### config.mk
export PLATFORM = asap7
export DESIGN_NAME = sha256_compress
export DESIGN_NICKNAME = d
export VERILOG_FILES = /design/src/rtl/sha256_pkg.sv /design/src/rtl/sha256_round.sv /design/src/rtl/sha256_compress.sv
export SDC_FILE = /design/constraint.sdc
export NUM_CORES = 2
export LEC_CHECK = 0
export BUFFER_PORTS_ARGS = -buffer_cell BUFx2_ASAP7_75t_R
export CAP_MARGIN = 5
export CORE_MARGIN = 3
export CORE_UTILIZATION = 58
export CORNER = TC
export CTS_BUF_LIST = BUFx4_ASAP7_75t_R BUFx8_ASAP7_75t_R
export CTS_CLUSTER_DIAMETER = 25
export DETAILED_ROUTE_END_ITERATION = 7
export PLACE_DENSITY = 0.78
export SLEW_MARGIN = 30
export SYNTH_ARGS = -nofsm -noshare
export SYNTH_HDL_FRONTEND = slang
export SYNTH_SLANG_ARGS = --single-unit
### constraint.sdc
# times in ps, capacitances in fF
create_clock -name clk -period 1560 [get_ports clk]
set_clock_uncertainty 15 [all_clocks]
set_input_delay 78 -clock clk [delete_from_list [all_inputs] [get_ports clk]]
set_output_delay 78 -clock clk [all_outputs]
set_load 2 [all_outputs]
### src/rtl/sha256_pkg.sv
// sha256_pkg: shared types, FIPS 180-4 initial hash value and FSM encoding
// for the SHA-256 compression core.
package sha256_pkg;
    typedef logic [31:0] word_t;

    localparam int ROUNDS_DEFAULT = 64;

    localparam word_t IV0 = 32'h6a09e667;
    localparam word_t IV1 = 32'hbb67ae85;
    localparam word_t IV2 = 32'h3c6ef372;
    localparam word_t IV3 = 32'ha54ff53a;
    localparam word_t IV4 = 32'h510e527f;
    localparam word_t IV5 = 32'h9b05688c;
    localparam word_t IV6 = 32'h1f83d9ab;
    localparam word_t IV7 = 32'h5be0cd19;
    localparam logic [255:0] IV = {IV0, IV1, IV2, IV3, IV4, IV5, IV6, IV7};

    typedef enum logic [1:0] {IDLE, ROUND, FINAL, DONE} state_t;

    function automatic word_t rotr(input word_t x, input int n);
        return (x >> n) | (x << (32 - n));
    endfunction
endpackage

### src/rtl/sha256_round.sv
// sha256_round: one combinational SHA-256 round; a..h packed with a in the MSBs.
module sha256_round
    import sha256_pkg::*;
(
    input  logic [255:0] vars_in,
    input  word_t        w,
    input  word_t        k,
    output logic [255:0] vars_out
);
    word_t a, b, c, d, e, f, g, h, t1, t2;

    always_comb begin
        {a, b, c, d, e, f, g, h} = vars_in;
        t1 = h + (rotr(e, 6) ^ rotr(e, 11) ^ rotr(e, 25)) + ((e & f) ^ (~e & g)) + k + w;
        t2 = (rotr(a, 2) ^ rotr(a, 13) ^ rotr(a, 22)) + ((a & b) ^ (a & c) ^ (b & c));
        vars_out = {t1 + t2, a, b, c, d + t1, e, f, g};
    end
endmodule

### src/rtl/sha256_compress.sv
// sha256_compress: iterative SHA-256 block compression, one round per accepted
// W/K pair, with chaining through the digest register.
module sha256_compress
    import sha256_pkg::*;
#(
    parameter int ROUNDS = ROUNDS_DEFAULT
) (
    input  logic         clk,
    input  logic         rst_n,
    input  logic         start,
    input  logic         first_block,
    input  logic         w_valid,
    input  word_t        w_in,
    input  word_t        k_in,
    output logic         w_ready,
    output logic         busy,
    output logic         done,
    output logic [255:0] digest,
    output logic [6:0]   round
);
    state_t       state_q, state_d;
    logic [6:0]   round_q, round_d;
    logic [255:0] vars_q, vars_d, vars_next;
    logic [255:0] digest_q, digest_d;
    logic         first_q, first_d;
    logic         busy_q, busy_d, done_q, done_d, w_ready_q, w_ready_d;

    sha256_round u_round (
        .vars_in  (vars_q),
        .w        (w_in),
        .k        (k_in),
        .vars_out (vars_next)
    );

    always_comb begin
        state_d  = state_q;
        round_d  = round_q;
        vars_d   = vars_q;
        digest_d = digest_q;
        first_d  = first_q;
        case (state_q)
            IDLE: if (start) begin
                state_d = ROUND;
                round_d = '0;
                first_d = first_block;
                vars_d  = first_block ? IV : digest_q;
            end
            ROUND: if (w_valid) begin
                vars_d  = vars_next;
                round_d = round_q + 7'd1;
                state_d = (round_q == 7'(ROUNDS - 1)) ? FINAL : ROUND;
            end
            // The chaining value is the IV for a first block, so the IV is added
            // here rather than preloaded into digest (digest only moves in FINAL).
            FINAL: begin
                for (int i = 0; i < 8; i++)
                    digest_d[32*i +: 32] = (first_q ? IV[32*i +: 32] : digest_q[32*i +: 32]) + vars_q[32*i +: 32];
                state_d = DONE;
            end
            default: state_d = IDLE;
        endcase
        busy_d    = state_d != IDLE;
        done_d    = state_d == DONE;
        w_ready_d = state_d == ROUND;
    end

    always_ff @(posedge clk or negedge rst_n) begin
        if (!rst_n) begin
            state_q   <= IDLE;
            round_q   <= '0;
            vars_q    <= '0;
            digest_q  <= '0;
            first_q   <= 1'b0;
            busy_q    <= 1'b0;
            done_q    <= 1'b0;
            w_ready_q <= 1'b0;
        end else begin
            state_q   <= state_d;
            round_q   <= round_d;
            vars_q    <= vars_d;
            digest_q  <= digest_d;
            first_q   <= first_d;
            busy_q    <= busy_d;
            done_q    <= done_d;
            w_ready_q <= w_ready_d;
        end
    end

    assign w_ready = w_ready_q;
    assign busy    = busy_q;
    assign done    = done_q;
    assign digest  = digest_q;
    assign round   = round_q;
endmodule

==> flow_summary.toml <==
[critical_path]
crit_required_ps = 1622
worst_setup_path_end_kind = "flip-flop"
r2r-start = "vars_q[125]"
start_kind = "flip-flop"
crit_type = "reg2reg"
cp.arrival_ps = 1348
crit_start = "vars_q[125]"
rr_worst_depth = 27
rr_endpoint = "vars_q[252]"
worstPathMaxFanout = 14
r2r_slack_ps = 274

[timing]
rsz0062_at_grt = "no"
final.setup.tns_ps = 0
final_max_slew_viol_count = 0
setup_viol = 0
fin_crit_sh_pct = 82.4
fmaxAchievable_mhz = 778
relSlewSlack_pct = 24.7
fin_crit_ps = 1286
hold_slack_ps = 11.6
tightest_slew_ps = 241
worst_slack_ps = 274
hold_viol_final = 0

[synthesis]
synth_top_area_cell = "DFFASRHQNx1"
syn-cell-area_sq_um = 825
synthTopCellsByArea = "DFFASRHQNx1 24%, XNOR2x2 10%, AO21x1 7.8%, OA21x2 5.7%, OA211x2 5.1%"
ys_seq_area_share_pct = 24.1
ys_ff_latch = 525
async_flop_share_pct = 100
yosys.cell_types.count = 48
synth_top_area_share_pct = 24.1
ys_warn_count = 1
syn_area_per_cell_sq_um = 0.123
netlist_instances = 6720
synthFlopType = "DFFASRHQNx1"

[floorplan]
die_x_microns = 43.7
rows = 138
ios = 335
core_area_sq_um = 1400
initial_core_util_pct = 58.8
dieArea_sq_um = 1910
die_height_microns = 43.7

[min_path]
hp-class = "in2async"

[clocking]
clk_latency_ps = 100
postCtsSetupRepairBufs = 0
h-tree-depth = 3
postCtsHoldBufs = 6
ctsLongestPathBuffers = 3
cts_root_buf = "BUFx8"
cts_tree = "done"
clkSinkCount = 525
cts_buffers = 74
clk_pin_slew_worst_paths_ps = 14

[cells_and_area]
final_layout_size_suffix_gt1_share_pct = 37.9
mostFrequentLayoutCells = "765 x INVx1, 739 x AO21x1, 525 x DFFASRHQNx1, 525 x TIEHIx1, 512 x XNOR2x2"
fillers = 7559
mostFrequentLayoutCell = "INVx1"
diodes = 0
finalNetCount = 7404
syn2layout_area_growth_pct = 6.47

[grt]
grt_max_degree = 157
grt_pass1_vias = 57494
grt_pass1_wl_mm = 33.9
grt-ovfl-total = 0
grt.total_usage_pct = 13.9

[drt]
drt_first_pass_iters = 4
antenna_left = 0
vias_per_cell = 8.89
vias = 67522
drc = 0
drtIter0Drc = 2034
post_drt_wl_per_cell_microns = 3.06
drt-total-wl_mm = 23.3

[status]
status = "finished clean"

[run]
maxCapViolations = 0

[placement]
dp_hpwl_mm = 16.7
io_buffers = 334
globalplace.congestion = 0.623
dp_slack_ps = 291
==> routing by layer <==
| metal | vias up | part of all wire (%) | GRT usage (%) | routed length, microns |
|---|---|---|---|---|
| M2 | 37556 | 31 | 31.4 | 7210 |
| M6 | 0 | 0.086 | 0 | 20 |
| M5 | 12 | 2.4 | 2.25 | 558 |
| M4 | 503 | 18 | 5.73 | 4130 |
| M3 | 6165 | 49 | 28.4 | 11400 |
| M1 | 23286 | - | - | - |
| M7 | - | 0 | 0 | 0 |
==> kinds of logic (layout without fill, tap and decap cells) <==
logic type	count (synthesis)	in the layout	share of synthesized area, %
AO/OA/AOI/OAI	2226	2226	29.6
AND/OR/NAND/NOR	1696	1696	18.5
buffers and inverters	1316	1318	8.99
XOR/XNOR	657	657	12.8
flip-flops	525	525	24.1
adder cells (fa/ha/maj)	299	299	6.01
other	1	525	0.00530
==> Yosys cell counts, drive strengths merged, types with 157 or more instances <==
master / n
OA21: 462
OR2: 159
BUF: 544
DFFASRHQN: 525
NOR2: 158
XNOR2: 517
NAND2: 297
OA211: 364
INV: 772
AOI21: 169
AND2: 305
AND3: 236
MAJ: 157
OR3: 384
AO21: 739
==> registers in the layout, indices dropped and copies added, names as in the netlist <==
| name | flops |
|---|---|
| digest | 256 |
| vars_q | 256 |
| state_q | 2 |
| first_q | 1 |
| busy | 1 |
| done | 1 |
| round | 7 |
| w_ready | 1 |
==> cell type report <==
| type | count | area [sq um] | share of cell area, % |
|---|---|---|---|
| repair buffers | 417 | 40.7 | 4.63 |
| well taps | 346 | 10.1 | 1.15 |
| tie cells | 525 | 23.0 | 2.61 |
| clock inverters | 10 | 0.729 | 0.0830 |
| clock buffers | 119 | 19.1 | 2.17 |
| inverters | 772 | 34.0 | 3.87 |
| multi-input cells | 4878 | 552 | 62.8 |
| flip-flops and latches | 525 | 199 | 22.7 |
==> how the worst max path moves through the flow <==
| stage | slack [ps] | endpoint |
|---|---|---|
| 6_report | 274 | vars_q[252] |
| 5_1_grt | 245 | vars_q[252] |
| 2_1_floorplan | 394 | digest[255] |
| 3_3_place_gp | 315 | vars_q[252] |
| 3_5_place_dp | 291 | vars_q[252] |
| 4_1_cts | 289 | vars_q[252] |
==> critical path, stage by stage, from the launching register on <==
cell and delay [ps]:
DFFASRHQNx1 123, XNOR2x2 52, XNOR2x2 41, FAx1 70
FAx1 116, XOR2x2 57, NAND2x1 11, OR2x2 23
OR5x1 62, AO21x1 39, AND2x2 27, XNOR2x1 30
INVx3 20, FAx1 106, XOR2x2 51, OR3x1 40
AO221x1 38, AO221x1 37, AO221x1 35, AOI22x1 24
AO21x1 34, AND3x1 32, OA211x2 30, AOI211x1 19
MAJx2 42, MAJx2 29, XNOR2x2 29, AO221x1 23
==> through the flow <==
step / area [sq um] / utilization, % / std cells
2_1_floorplan: 848 / - / 7244
3_3_place_gp: 848 / 60.4 / 7426
3_5_place_dp: 849 / 60.5 / 7434
4_1_cts: 870 / 61.9 / 7569
5_1_grt: 878 / 62.6 / 7592
6_report: 878 / 62.6 / 7592
Power is not shown: default switching activity piles up to over one toggle a cycle in this logic, so the estimate is an artifact.
